$ cat config.mk
export PLATFORM = asap7
export DESIGN_NAME = alu_result_stage
export DESIGN_NICKNAME = d
export VERILOG_FILES = /design/src/rtl/alu_pkg.sv /design/src/rtl/skid_fifo2.sv /design/src/rtl/alu_result_stage.sv
export SDC_FILE = /design/constraint.sdc
export NUM_CORES = 1
export LEC_CHECK = 0
export BUFFER_PORTS_ARGS = -buffer_cell BUFx2_ASAP7_75t_R
export CAP_MARGIN = 20
export CORE_MARGIN = 2.5
export CORE_UTILIZATION = 52
export CORNER = WC
export CTS_BUF_LIST = BUFx8_ASAP7_75t_R
export CTS_CLUSTER_SIZE = 12
export DETAILED_ROUTE_END_ITERATION = 8
export GPL_ROUTABILITY_DRIVEN = 1
export PLACE_DENSITY = 0.8
export SYNTH_ARGS = -nofsm -noshare
export SYNTH_HDL_FRONTEND = slang
export SYNTH_SLANG_ARGS = --single-unit
export TNS_END_PERCENT = 5
$ cat constraint.sdc
# times in ps, capacitances in fF
create_clock -name clk -period 405 [get_ports clk]
set_input_delay 60.75 -clock clk [delete_from_list [all_inputs] [get_ports clk]]
set_output_delay 60.75 -clock clk [all_outputs]
set_load 2 [all_outputs]
$ cat src/rtl/alu_pkg.sv
`default_nettype none
// ============================================================================
// Package     : alu_pkg
// Description : Shared types and constants for the 16-bit ALU and the
//               stages around it. Defines the result word layout {Z, flags}
//               and the positions of the five flags inside the flag vector.
// Revision    : 1.0 - initial release
// ============================================================================
package alu_pkg;

   localparam int ALU_DW  = 16;

   // Flag vector layout: {S, ZR, CY, P, V}
   localparam int FLAG_S  = 4;
   localparam int FLAG_ZR = 3;
   localparam int FLAG_CY = 2;
   localparam int FLAG_P  = 1;
   localparam int FLAG_V  = 0;

   typedef logic [4:0] alu_flags_t;

   typedef struct packed {
      logic [ALU_DW-1:0] z;
      alu_flags_t        flags;
   } alu_result_t;

endpackage
`default_nettype wire

$ cat src/rtl/skid_fifo2.sv
`default_nettype none
// ============================================================================
// Module      : skid_fifo2
// Description : Two-entry FIFO of alu_result_t. The oldest entry lives in a
//               dedicated head register so the consumer-facing data comes
//               straight from a flop with no read mux; the second entry
//               waits in a tail register.
// Ports       : clk, rst_n      - clock, async active-low reset
//               push, wr_data   - write strobe and entry (ignored when full)
//               pop             - discard head (ignored when empty)
//               head            - oldest entry (holds last value when empty)
//               count           - occupancy 0..2
// Revision    : 1.0 - initial release
// ============================================================================
module skid_fifo2
   import alu_pkg::*;
(
   input  logic        clk,
   input  logic        rst_n,
   input  logic        push,
   input  logic        pop,
   input  alu_result_t wr_data,
   output alu_result_t head,
   output logic [1:0]  count
);

   alu_result_t head_q, head_d;
   alu_result_t tail_q, tail_d;
   logic [1:0]  count_q, count_d;
   logic        push_ok;
   logic        pop_ok;

   always_comb begin
      push_ok = push & (count_q != 2'd2);
      pop_ok  = pop  & (count_q != 2'd0);
      head_d  = head_q;
      tail_d  = tail_q;
      count_d = count_q + {1'b0, push_ok} - {1'b0, pop_ok};

      // Popping a full buffer promotes the tail into the head.
      if (pop_ok && (count_q == 2'd2)) begin
         head_d = tail_q;
      end

      // A new entry lands in the head when the head slot will be free after
      // this edge (empty, or the single entry is leaving); otherwise it
      // queues behind the head in the tail.
      if (push_ok) begin
         if ((count_q == 2'd0) || ((count_q == 2'd1) && pop_ok)) begin
            head_d = wr_data;
         end else begin
            tail_d = wr_data;
         end
      end
   end

   always_ff @(posedge clk or negedge rst_n) begin
      if (!rst_n) begin
         head_q  <= '0;
         tail_q  <= '0;
         count_q <= 2'd0;
      end else begin
         head_q  <= head_d;
         tail_q  <= tail_d;
         count_q <= count_d;
      end
   end

   assign head  = head_q;
   assign count = count_q;

endmodule
`default_nettype wire

$ cat src/rtl/alu_result_stage.sv
`default_nettype none
// ============================================================================
// Module      : alu_result_stage
// Description : Registered output stage behind the 16-bit ALU. Buffers up to
//               two {Z, flags} results behind a valid/ready handshake and
//               keeps a last-flags status register, a ZR consistency pulse,
//               a delivered-result counter and optional sticky CY/V bits.
// Ports       : in_valid/in_ready/in_z/in_flags     - upstream handshake
//               out_valid/out_ready/out_z/out_flags - downstream handshake
//               status     - flags of the most recently accepted result
//               zr_err     - one-cycle pulse after a push whose ZR flag
//                            disagrees with (in_z == 0)
//               result_cnt - number of results popped, wraps
//               sticky_clr/sticky_cy/sticky_v - present only when
//                            ALU_RS_STICKY_EN is defined
// Config      : `define ALU_RS_STICKY_EN to build the sticky CY/V record.
//               DW must equal alu_pkg::ALU_DW (the buffered word is
//               alu_result_t).
// Revision    : 1.0 - initial release
// ============================================================================
module alu_result_stage
   import alu_pkg::*;
#(
   parameter int DW    = ALU_DW,
   parameter int CNT_W = 8
) (
   input  logic             clk,
   input  logic             rst_n,
   input  logic             in_valid,
   output logic             in_ready,
   input  logic [DW-1:0]    in_z,
   input  logic [4:0]       in_flags,
   output logic             out_valid,
   input  logic             out_ready,
   output logic [DW-1:0]    out_z,
   output logic [4:0]       out_flags,
   output logic [4:0]       status,
   output logic             zr_err,
`ifdef ALU_RS_STICKY_EN
   input  logic             sticky_clr,
   output logic             sticky_cy,
   output logic             sticky_v,
`endif
   output logic [CNT_W-1:0] result_cnt
);

   alu_result_t      wr_data;
   alu_result_t      head;
   logic [1:0]       count;
   logic             push;
   logic             pop;

   alu_flags_t       status_q, status_d;
   logic             zr_err_q, zr_err_d;
   logic [CNT_W-1:0] result_cnt_q, result_cnt_d;

   // Handshake decodes come only from the registered occupancy, so there is
   // no combinational path from out_ready to in_ready.
   assign in_ready  = (count != 2'd2);
   assign out_valid = (count != 2'd0);
   assign push      = in_valid & in_ready;
   assign pop       = out_valid & out_ready;

   assign wr_data.z     = in_z;
   assign wr_data.flags = in_flags;

   skid_fifo2 u_fifo (
      .clk     (clk),
      .rst_n   (rst_n),
      .push    (push),
      .pop     (pop),
      .wr_data (wr_data),
      .head    (head),
      .count   (count)
   );

   assign out_z     = head.z;
   assign out_flags = head.flags;

   always_comb begin
      status_d     = push ? in_flags : status_q;
      zr_err_d     = push & (in_flags[FLAG_ZR] != (in_z == '0));
      result_cnt_d = pop ? (result_cnt_q + {{(CNT_W-1){1'b0}}, 1'b1})
                         : result_cnt_q;
   end

   always_ff @(posedge clk or negedge rst_n) begin
      if (!rst_n) begin
         status_q     <= '0;
         zr_err_q     <= 1'b0;
         result_cnt_q <= '0;
      end else begin
         status_q     <= status_d;
         zr_err_q     <= zr_err_d;
         result_cnt_q <= result_cnt_d;
      end
   end

   assign status     = status_q;
   assign zr_err     = zr_err_q;
   assign result_cnt = result_cnt_q;

`ifdef ALU_RS_STICKY_EN
   logic sticky_cy_q, sticky_cy_d;
   logic sticky_v_q,  sticky_v_d;

   // Set has priority over clear so an event arriving with sticky_clr is
   // still recorded.
   always_comb begin
      sticky_cy_d = (push & in_flags[FLAG_CY]) | (sticky_cy_q & ~sticky_clr);
      sticky_v_d  = (push & in_flags[FLAG_V])  | (sticky_v_q  & ~sticky_clr);
   end

   always_ff @(posedge clk or negedge rst_n) begin
      if (!rst_n) begin
         sticky_cy_q <= 1'b0;
         sticky_v_q  <= 1'b0;
      end else begin
         sticky_cy_q <= sticky_cy_d;
         sticky_v_q  <= sticky_v_d;
      end
   end

   assign sticky_cy = sticky_cy_q;
   assign sticky_v  = sticky_v_q;
`endif

endmodule
`default_nettype wire

# Yosys cells after proc, flatten, opt, wreduce, memory -nomap -nowiden
# Cells that the tools add are included.
op_classes:
  bitwise_logic: 6
  n_reduce_logical: 7
  muxes: 3
  n_addsub: 3
  n_eq_ne: 4
op_table:
  columns: ["operator", "count"]
  rows:
  - ["two-way mux 21 bit", 3]
  - ["zero test 16 bit", 1]
  - ["adder 8 x 1 -> 8 bit (second input constant)", 1]
  - ["AND 1 bit", 5]
  - ["adder 2 x 1 -> 2 bit", 1]
  - ["equality test 2 x 1 -> 1 bit (second input constant)", 1]
  - ["equality test 2 bit (second input constant)", 1]
  - ["logical AND 1 bit", 2]
  - ["zero test 2 bit", 1]
  - ["!= test 2 bit (second input constant)", 1]
  - ["AND reduction 2 bit", 1]
  - ["nonzero test 2 bit", 1]
  - ["subtractor 2 x 1 -> 2 bit", 1]
  - ["logical OR 1 bit", 1]
  - ["!= test 1 bit", 1]
  - ["NOT 1 bit", 1]
totals:
  output_inout_bits: 37
  elab_cells: 31
  in_bits: 25
  regBits: 58

# Longest topological paths before layout
# Gate-level depths: netlist of the first run.
logic_depth:
  word_depth: 7
  depth_mapped: 7

# Modules after synthesis
# Synthesis of the first run repeated with hierarchy kept, for this count alone.
unflattened:
  cells_unflattened: 272
  hier_area_um2: 42.603
modules_own_cells:
  columns: ["module", "seq_area_each_um2", "area_per_inst_um2", "n_inst", "cells_per_inst"]
  rows:
  - ["skid_fifo2", 16.680, 32.484, 1, 203]
  - ["alu_result_stage", 5.307, 10.119, 1, 69]

# Least setup slack after synthesis of the first run
# OpenSTA, ideal clock, no wires.
synth_timing:
  path_kind: "reg2reg"
  from: "register u_fifo.count_q[0] (netlist: u_fifo.count[0])"
  to: "register result_cnt_q[7] (netlist: result_cnt[7])"
  path_buffers: 1
  setup_time_ps: 38.0
  required_ps: 367.0
  path_slack_ps: 12.6
  stages_incl_launch_ff: 6
  t_arrival_ps: 354.4
  synth_period_minus_slack_ps: 392.4
  path_cell_list: "DFFASRHQNx1 -> BUFx6f -> AND2x4 -> OR5x2 -> OR5x1 -> XNOR2x1"
synth_via:
  elab_chain_len: 2
synth_rtl:
  columns: ["item", "line", "rtl"]
  rows:
  - ["start, declared", "skid_fifo2.sv:29", "logic [1:0] count_q, count_d;"]
  - ["start signal, assigned", "skid_fifo2.sv:65", "count_q <= count_d;"]
  - ["nonzero test 2 bit", "alu_result_stage.sv:60", "assign out_valid = (count != 2'd0);"]
  - ["AND 1 bit", "alu_result_stage.sv:62", "assign pop = out_valid & out_ready;"]
  - ["end signal, assigned", "alu_result_stage.sv:95", "result_cnt_q <= result_cnt_d;"]
  - ["end, declared", "alu_result_stage.sv:55", "logic [CNT_W-1:0] result_cnt_q, result_cnt_d;"]
# Every way passes these cells.
# A chain may end at the register's enable or synchronous reset.

# Worst setup path after layout of the first run
layout_timing:
  from: "register u_fifo.count_q[1] (netlist: u_fifo.count[1])"
  to: "register result_cnt_q[7] (netlist: result_cnt[7])"
# Same word-level chain as after synthesis.

==> impl_metrics.py, run 1 <==
metrics = {
    "outcome": {
        "status": "complete, no violations",
    },
    "cells_and_area": {
        "postLayoutCellArea_sq_um": 50.18,
        "fin_nets": 413,
        "seq_area_sq_um": 21.99,
        "diodes": 0,
        "multi_input_area_sq_um": 14.24,
        "stdcell_count": 455,
        "fillers": 418,
        "area_delta_synth_final_pct": 26.31,
        "layout-drive-gt1-share": 0.2595,
    },
    "global_routing": {
        "grt_use_m2": 0.1109,
        "grt_most_used_layer": "M2",
        "use_m4": 0.02805,
        "grtUsagem3": 0.1038,
        "grt_max_degree": 59,
        "grt_pass1_vias": 2635,
        "grtUsageTotal": 0.05484,
        "grt-ovfl-total": 0,
        "grt_pass1_wl_mm": 1.345,
    },
    "yosys": {
        "syn_inst": 266,
        "async_reset_ff_frac": 1.000,
        "synthFlopType": "DFFASRHQNx1",
        "synth_top_cell_area_share": 0.5534,
        "synth_area_per_cell_sq_um": 0.1494,
        "ys_seq_area_frac": 0.5534,
        "ys_seq_elements": 58,
        "synth.largest_area_cell": "DFFASRHQNx1",
        "yosysMostFrequentCell": "INVx1",
        "ys_top_cells_by_area": "DFFASRHQNx1 (55%), NOR2x1 (9.5%), AO221x1 (7.7%), INVx1 (6.7%), AO21x1 (5.7%)",
        "syn_area_sq_um": 39.73,
        "synth.distinct_cells": 23,
        "ys_warn_count": 1,
        "synth_commonest_cells": "INVx1 (61), DFFASRHQNx1 (58), NOR2x1 (43)",
    },
    "floorplanning": {
        "die_y_um": 13.74,
        "io_pins": 62,
        "fp-row-count": 31,
        "initial_core_util": 0.5460,
        "fp.dieW_um": 13.74,
        "dieArea_sq_um": 188.8,
        "coreArea_sq_um": 72.77,
    },
    "power": {
        "p_total_uw": 579.1,
        "leakage_uw": 0.4059,
        "peakVddDrop_mv": 2.811,
        "p_per_area_nw_per_um2": 11540,
    },
    "clocking": {
        "cts_sinks": 58,
        "cts_setup_buffers": 0,
        "cts-root-buf": "BUFx8",
        "cts_buffer_depth": 2,
        "clk_latency_ps": 72,
        "cts_tree": "built",
        "cts_max_level": 3,
        "ctsHoldBuffers": 0,
        "clkTransAtPathRegs_ps": 21,
        "cts_buffers": 9,
    },
    "critical_path": {
        "cp-start-kind": "flip-flop",
        "cp_max_fo": 5,
        "worstPathRequired_ps": 447,
        "cpPeakStageDelay_ps": 111,
        "slowest_stage": "DFFASRHQNx1",
        "arrival_ps": 437,
        "cp.buffers_inverters": 0,
        "cp_top_family": "simple AND/OR/NAND/NOR gates",
        "endpoint_kind": "flip-flop",
        "crit_path_cell_trace": "AND2x4 -> OR5x2 -> OR5x1 -> XNOR2x1",
        "reg2reg_slack_ps": 10,
        "criticalPathCategory": "flip-flop to flip-flop",
    },
    "detailed_routing": {
        "drtPass1Iterations": 6,
        "via_per_inst": 6.095,
        "drc": 0,
        "drt_iter0_drc": 87,
        "drtAntennaViolNets": 0,
        "wl_per_cell_um": 1.826,
        "vias": 2773,
        "finalWirelength_um": 831,
    },
    "placed_design": {
        "io_buffers": 61,
        "pre_cts_ws_ps": -4.645,
        "dpl-instance-area_sq_um": 47.92,
        "place_congestion": 0.5088,
        "dp.final_hpwl_um": 606.3,
        "dp.cells": 438,
    },
    "sta": {
        "fin_crit_ps": 394.9,
        "slew_viol_final": 0,
        "skew_ps": 3.370,
        "max_freq_mhz": 2532,
        "setup_ws_ps": 10.10,
        "slew_headroom": 0.1914,
        "finalHoldViolations": 0,
        "report.final.setup_viol": 0,
        "worst_pin_slew_ps": 258.7,
        "post-route-period-util": 0.9751,
        "rsz0062_at_grt": "no",
    },
    "hold_path": {
        "holdCritPathClass": "input port to flip-flop",
    },
    "flow_run": {
        "drv_cap": 0,
    },
}
## metal layers
metal,share of wire,wire length [um]
M2,0.35,291
M3,0.47,389
M4,0.13,105
M5,0.053,44
M6,0,0
M7,0,0
## where the power goes
group          total, uW  switching, uW  leakage, uW  internal (uW)
clock network        113           49.8       0.0354           62.8
registers            250           41.6        0.138            208
logic                217            108        0.233            108
## per-stage QoR
step                utilization  TNS (ps)  hold WS (ps)
floorplan                     -         0         32.50
global placement         0.6586         0         100.9
detailed placement       0.6586    -23.73         101.6
CTS                      0.6894         0         22.04
global route             0.6896         0         20.20
finish                   0.6896         0         22.76
## state kept, by name (all words and copies together) (netlist names)
name / cells
result_cnt: 8
status: 5
u_fifo.count: 2
u_fifo.head: 21
u_fifo.tail_q: 21
zr_err: 1
## cells by family after synthesis
family,synth area share
buffers and inverters,0.09284
and+or+nand+nor,0.1541
AOI/OAI and AO/OA,0.1736
DFF,0.5534
xor gates and xnor gates,0.02495
other,0.001101
## layout make-up
cell class,count,share of cell area
clock buffer,9,0.03138
clock inverter,7,0.008716
inverter,61,0.05317
multi-input combinational,134,0.2838
sequential,58,0.4381
tap,62,0.03603
tie,58,0.05055
timing repair buffer,66,0.09820
## worst paths after layout
kind,start,endpoint,cells after the start
setup / recovery,u_fifo.count[1]$_DFF_PN0_,result_cnt[7]$_DFFE_PN0P_,4
hold / removal,in_z[14],u_fifo.tail_q[19]$_DFFE_PN0P_,2
setup reg to reg,u_fifo.count[1]$_DFF_PN0_,result_cnt[7]$_DFFE_PN0P_,4
max in group asynchronous,rst_n,status[3]$_DFFE_PN0P_,1
min in group asynchronous,rst_n,u_fifo.head[9]$_DFF_PN0_,1
hold reg to reg,result_cnt[7]$_DFFE_PN0P_,result_cnt[7]$_DFFE_PN0P_,2
## timing repair
item                                    CTS  global route
gates cloned                              1             0
endpoints found under the setup margin   20            13
gates resized for setup                   0             1
pin swaps                                 0             0
## cell usage in the layout (no fill, tap or decap), types with 2 or more instances in the layout
| cell | count |
|---|---|
| BUFx2 | 62 |
| OR3x1 | 2 |
| AO221x1 | 21 |
| TIEHIx1 | 58 |
| OA211x2 | 4 |
| BUFx8 | 9 |
| NAND2x1 | 8 |
| OA21x2 | 5 |
| AND2x2 | 3 |
| DFFASRHQNx1 | 58 |
| AO21x1 | 26 |
| INVx2 | 4 |
| XNOR2x1 | 2 |
| XNOR2x2 | 4 |
| OAI21x1 | 3 |
| OR5x1 | 3 |
| INVx1 | 62 |
| BUFx3 | 3 |
| AO31x2 | 2 |
| OR4x1 | 3 |
| NOR2x1 | 43 |
| AND3x1 | 2 |
## worst register-to-register path, stage delays in order, from the launching register on
cell	delay, ps
DFFASRHQNx1	111
AND2x4	47
OR5x2	101
OR5x1	85
XNOR2x1	21
Power figures use the tool's default switching activity.
==> run 2: changes to the inputs <==
==> constraint.sdc (replaced) <==
# times in ps, capacitances in fF
create_clock -name clk -period 405 [get_ports clk]
set_input_delay 60.75 -clock clk [delete_from_list [all_inputs] [get_ports clk]]
set_output_delay 60.75 -clock clk [all_outputs]
set_load 5 [all_outputs]
==> impl_metrics.py, run 2 (same netlist as run 1, synthesis figures left out) <==
metrics = {
    "outcome": {
        "status": "complete, no violations",
    },
    "cells_and_area": {
        "fillers": 418,
        "seq_area_sq_um": 21.99,
        "mostFrequentLayoutCell": "BUFx2",
        "area_delta_synth_final_pct": 26.35,
        "multi_input_area_sq_um": 14.24,
        "final_cell_mix": "BUFx2 (62), INVx1 (61), DFFASRHQNx1 (58), TIEHIx1 (58), NOR2x1 (43)",
        "diodes": 0,
        "fin_nets": 413,
        "layout-drive-gt1-share": 0.2621,
    },
    "sta": {
        "finalHoldViolations": 0,
        "rsz0062_at_grt": "yes",
        "tns_ps": 0,
        "report.final.setup_viol": 0,
        "slew_headroom": 0.1857,
        "slew_viol_final": 0,
        "skew_ps": 3.488,
        "post-route-period-util": 0.9800,
        "fin_crit_ps": 396.9,
        "hold_ws_ps": 22.72,
        "max_freq_mhz": 2520,
        "worst_pin_slew_ps": 260.6,
    },
    "detailed_routing": {
        "wl_per_cell_um": 1.824,
        "drtAntennaViolNets": 0,
        "vias": 2760,
        "drtPass1Iterations": 6,
        "via_per_inst": 6.066,
        "finalWirelength_um": 830,
        "drc": 0,
        "drt_iter0_drc": 86,
    },
    "placed_design": {
        "dp.final_hpwl_um": 606.3,
        "io_buffers": 61,
        "place_congestion": 0.5088,
    },
    "flow_run": {
        "drv_cap": 0,
    },
    "floorplanning": {
        "coreArea_sq_um": 72.77,
        "io_pins": 62,
        "fp.dieW_um": 13.74,
        "die_y_um": 13.74,
        "fp-row-count": 31,
        "dieArea_sq_um": 188.8,
        "initial_core_util": 0.5460,
    },
    "global_routing": {
        "grt_pass1_wl_mm": 1.345,
        "grtUsageTotal": 0.05484,
        "grt-ovfl-total": 0,
        "grt_max_degree": 59,
        "grt_most_used_layer": "M2",
        "grtUsagem3": 0.1038,
        "grt_use_m2": 0.1109,
        "use_m4": 0.02805,
        "grt_pass1_vias": 2635,
    },
    "clocking": {
        "cts_sinks": 58,
        "clkTransAtPathRegs_ps": 21,
        "cts_setup_buffers": 0,
        "cts-root-buf": "BUFx8",
        "cts_max_level": 3,
        "cts_buffers": 9,
        "cts_buffer_depth": 2,
        "cts_tree": "built",
        "clk_latency_ps": 73,
    },
    "power": {
        "p_total_uw": 622.2,
        "p_sw_uw": 242.1,
        "leakage_uw": 0.4065,
        "internal_power_uw": 379.7,
        "comb_power_share": 0.418,
        "switching_share": 0.3891,
        "p_per_area_nw_per_um2": 12390,
        "seqPwrFrac": 0.402,
        "peakVddDrop_mv": 2.911,
        "pwr-share-clk": 0.181,
    },
    "critical_path": {
        "arrival_ps": 439,
        "reg2reg_from": "u_fifo.count[1]$_DFF_PN0_",
        "reg2reg_slack_ps": 8,
        "worstPathRequired_ps": 447,
        "criticalPathCategory": "flip-flop to flip-flop",
        "startpoint": "u_fifo.count[1]$_DFF_PN0_",
        "endpoint_kind": "flip-flop",
        "cp-start-kind": "flip-flop",
        "cp_max_fo": 5,
    },
    "hold_path": {
        "holdCritPathClass": "input port to flip-flop",
        "hold_start": "in_z[14]",
    },
}
[run 2: changes by cell type in the layout (fill, tap and decap cells not counted)]
cell   before  now
INVx2       4    5
INVx1      62   61
[run 2: metrics by stage]
stage	area, sq um	cells	setup slack, ps	util
floorplan	42.22	323	10.79	-
global placement	47.92	438	4.108	0.6586
detailed placement	47.92	438	-4.645	0.6586
CTS	50.17	455	4.352	0.6894
global route	50.20	455	-0.1232	0.6898
finish	50.20	455	8.114	0.6898
[run 2: per-layer routing]
metal,wire [um],vias to the layer above,part of all wire
M4,106,50,0.13
M3,385,189,0.46
M5,44,0,0.053
M6,0,0,0
M7,0,-,0
M1,-,1043,-
M2,293,1478,0.35
[run 2: power groups by stage]
stage | logic, uW | registers [uW] | clock network (uW)
4_1_cts | 263 | 250 | 114
2_1_floorplan | 201 | 246 | 0
3_5_place_dp | 260 | 252 | 0
3_3_place_gp | 257 | 251 | 0
6_report | 260 | 250 | 112
5_1_grt | 275 | 254 | 118
[run 2: area by class of cell]
| class | count | area share |
|---|---|---|
| repair buffers | 66 | 0.09817 |
| inverters | 61 | 0.05344 |
| tie cells | 58 | 0.05054 |
| flip-flops and latches | 58 | 0.4380 |
| clock inverters | 7 | 0.008713 |
| well taps | 62 | 0.03602 |
| clock buffers | 9 | 0.03137 |
| multi-input cells | 134 | 0.2838 |
[run 2: path summary, 6_finish.rpt]
kind	cells past startpoint	endpoint
setup / recovery	4	result_cnt[7]$_DFFE_PN0P_
hold / removal	2	u_fifo.tail_q[19]$_DFFE_PN0P_
setup reg to reg	4	result_cnt[7]$_DFFE_PN0P_
hold reg to reg	2	result_cnt[7]$_DFFE_PN0P_
max in group asynchronous	1	status[3]$_DFFE_PN0P_
min in group asynchronous	1	u_fifo.head[9]$_DFF_PN0_
[run 2: critical path, cell delays in order (launching register included)]
cell and delay [ps]:
DFFASRHQNx1 116, AND2x4 47, OR5x2 99, OR5x1 84
XNOR2x1 21
[run 2: timing repair]
item,CTS,global route
endpoints found under the setup margin,20,14
pin swaps,0,3
gates cloned,1,0
hold buffers,0,0
resized for setup,0,2
==> run 3: changes to the inputs <==
--- a/config.mk
+++ b/config.mk
@@ -7,6 +7,7 @@
 export LEC_CHECK = 0
 export BUFFER_PORTS_ARGS = -buffer_cell BUFx2_ASAP7_75t_R
 export CAP_MARGIN = 20
+export CORE_ASPECT_RATIO = 0.7
 export CORE_MARGIN = 2.5
 export CORE_UTILIZATION = 52
 export CORNER = WC
==> impl_metrics.py, run 3 (same netlist as run 1, synthesis figures left out) <==
metrics = {
    "detailed_routing": {
        "drtPass1Iterations": 4,
        "wl_per_cell_um": 1.865,
        "drt_iter0_drc": 90,
        "finalWirelength_um": 843,
        "drtAntennaViolNets": 0,
        "vias": 2800,
        "drc": 0,
        "via_per_inst": 6.195,
    },
    "global_routing": {
        "grt_max_degree": 35,
        "grtUsageTotal": 0.05600,
        "grt_pass1_wl_mm": 1.343,
        "grt-ovfl-total": 0,
        "grt_pass1_vias": 2589,
    },
    "critical_path": {
        "worstPathRequired_ps": 447,
        "slowest_stage": "DFFASRHQNx1",
        "rr_worst_depth": 4,
        "cp_max_fo": 4,
        "cpPeakStageDelay_ps": 112,
        "criticalPathCategory": "flip-flop to flip-flop",
        "cp-start-kind": "flip-flop",
        "arrival_ps": 432,
        "endpoint_kind": "flip-flop",
        "crit_path_cell_trace": "AND2x4 -> OR5x2 -> OR5x1 -> XNOR2x1",
    },
    "cells_and_area": {
        "layout-drive-gt1-share": 0.2750,
        "fin_nets": 420,
        "final_cell_mix": "BUFx2 (66), INVx1 (61), DFFASRHQNx1 (58), TIEHIx1 (58), NOR2x1 (43)",
        "stdcell_count": 452,
        "mostFrequentLayoutCell": "BUFx2",
        "diodes": 0,
        "area_delta_synth_final_pct": 27.71,
    },
    "placed_design": {
        "place_congestion": 0.5267,
        "dp.final_hpwl_um": 650.9,
        "dp.cells": 435,
        "io_buffers": 61,
        "pre_cts_ws_ps": 17.61,
    },
    "clocking": {
        "cts_buffer_depth": 2,
        "clk_latency_ps": 74,
        "cts-root-buf": "BUFx8",
        "cts_buffers": 9,
        "cts_max_level": 3,
        "ctsHoldBuffers": 0,
        "cts_tree": "built",
        "cts_sinks": 58,
        "clkTransAtPathRegs_ps": 21,
    },
    "power": {
        "p_per_area_nw_per_um2": 12490,
        "pwr-share-clk": 0.187,
        "p_sw_uw": 242.6,
        "comb_power_share": 0.418,
        "seqPwrFrac": 0.394,
        "switching_share": 0.3828,
        "p_total_uw": 633.8,
        "peakVddDrop_mv": 4.273,
        "leakage_uw": 0.4310,
        "internal_power_uw": 390.8,
    },
    "sta": {
        "report.final.setup_viol": 0,
        "setup_ws_ps": 15.39,
        "rsz0062_at_grt": "no",
        "skew_ps": 3.452,
        "hold_ws_ps": 7.997,
        "tns_ps": 0,
        "slew_headroom": 0.5063,
        "finalHoldViolations": 0,
        "max_freq_mhz": 2567,
        "worst_pin_slew_ps": 158.0,
        "fin_crit_ps": 389.6,
        "post-route-period-util": 0.9620,
        "slew_viol_final": 0,
    },
    "outcome": {
        "status": "complete, no violations",
    },
    "flow_run": {
        "drv_cap": 0,
    },
    "floorplanning": {
        "dieArea_sq_um": 190.2,
        "initial_core_util": 0.5459,
        "fp.dieW_um": 15.45,
        "fp-row-count": 26,
        "io_pins": 62,
        "die_y_um": 12.31,
        "coreArea_sq_um": 72.78,
    },
    "hold_path": {
        "holdCritPathClass": "input port to asynchronous set/reset pin",
    },
}
run 3: metal layers:
| metal | up-vias | global-route usage | wire [um] |
|---|---|---|---|
| M1 | 1054 | - | - |
| M2 | 1498 | 0.1202 | 306 |
| M3 | 210 | 0.09984 | 378 |
| M4 | 38 | 0.03414 | 112 |
| M5 | 0 | 0.02137 | 46 |
| M6 | 0 | 0 | 0 |
| M7 | - | 0 | 0 |
run 3: worst paths after layout:
| path | from | end | slack [ps] |
|---|---|---|---|
| max | u_fifo.count[1]$_DFF_PN0_ | result_cnt[7]$_DFFE_PN0P_ | 15 |
| min | rst_n | u_fifo.head[10]$_DFF_PN0_ | 8 |
| max reg2reg | u_fifo.count[1]$_DFF_PN0_ | result_cnt[7]$_DFFE_PN0P_ | 15 |
| min reg2reg | result_cnt[7]$_DFFE_PN0P_ | result_cnt[7]$_DFFE_PN0P_ | 101 |
| max in group asynchronous | rst_n | u_fifo.tail_q[10]$_DFFE_PN0P_ | 276 |
| min in group clk | in_z[3] | u_fifo.tail_q[8]$_DFFE_PN0P_ | 22 |
run 3: timing repair:
action,CTS,global route
setup buffers,1,0
endpoints found under the setup margin,1,1
hold endpoints to repair,0,0
pin swaps,0,0
gates resized for setup,0,1
run 3: final cells by class:
type | instances | area, sq um
clock inverters | 6 | 0.3937
well taps | 52 | 1.516
flip-flops and latches | 58 | 21.99
fillers | 380 | 22.05
inverters | 61 | 2.683
clock buffers | 10 | 1.750
repair buffers | 74 | 5.861
multi-input cells | 133 | 14.01
tie cells | 58 | 2.537
run 3: per-stage QoR:
| stage | util | area [sq um] |
|---|---|---|
| 6_report | 0.6971 | 50.74 |
| 5_1_grt | 0.6971 | 50.74 |
| 4_1_cts | 0.6969 | 50.72 |
| 3_5_place_dp | 0.6665 | 48.51 |
| 3_3_place_gp | 0.6665 | 48.51 |
| 2_1_floorplan | - | 42.22 |
run 3: power by group through the flow:
stage / sequential [uW] / clock, uW / combinational, uW
2_1_floorplan: 246 / 0 / 201
3_3_place_gp: 251 / 0 / 263
3_5_place_dp: 252 / 0 / 267
4_1_cts: 250 / 121 / 269
5_1_grt: 254 / 125 / 280
6_report: 250 / 119 / 265
run 3: worst max-delay path, delay by kind of cell, from the launching register on:
kind                      cells  cell delay, ps
and+or+nand+nor               3             224
DFF                           1             112
xor gates and xnor gates      1              21
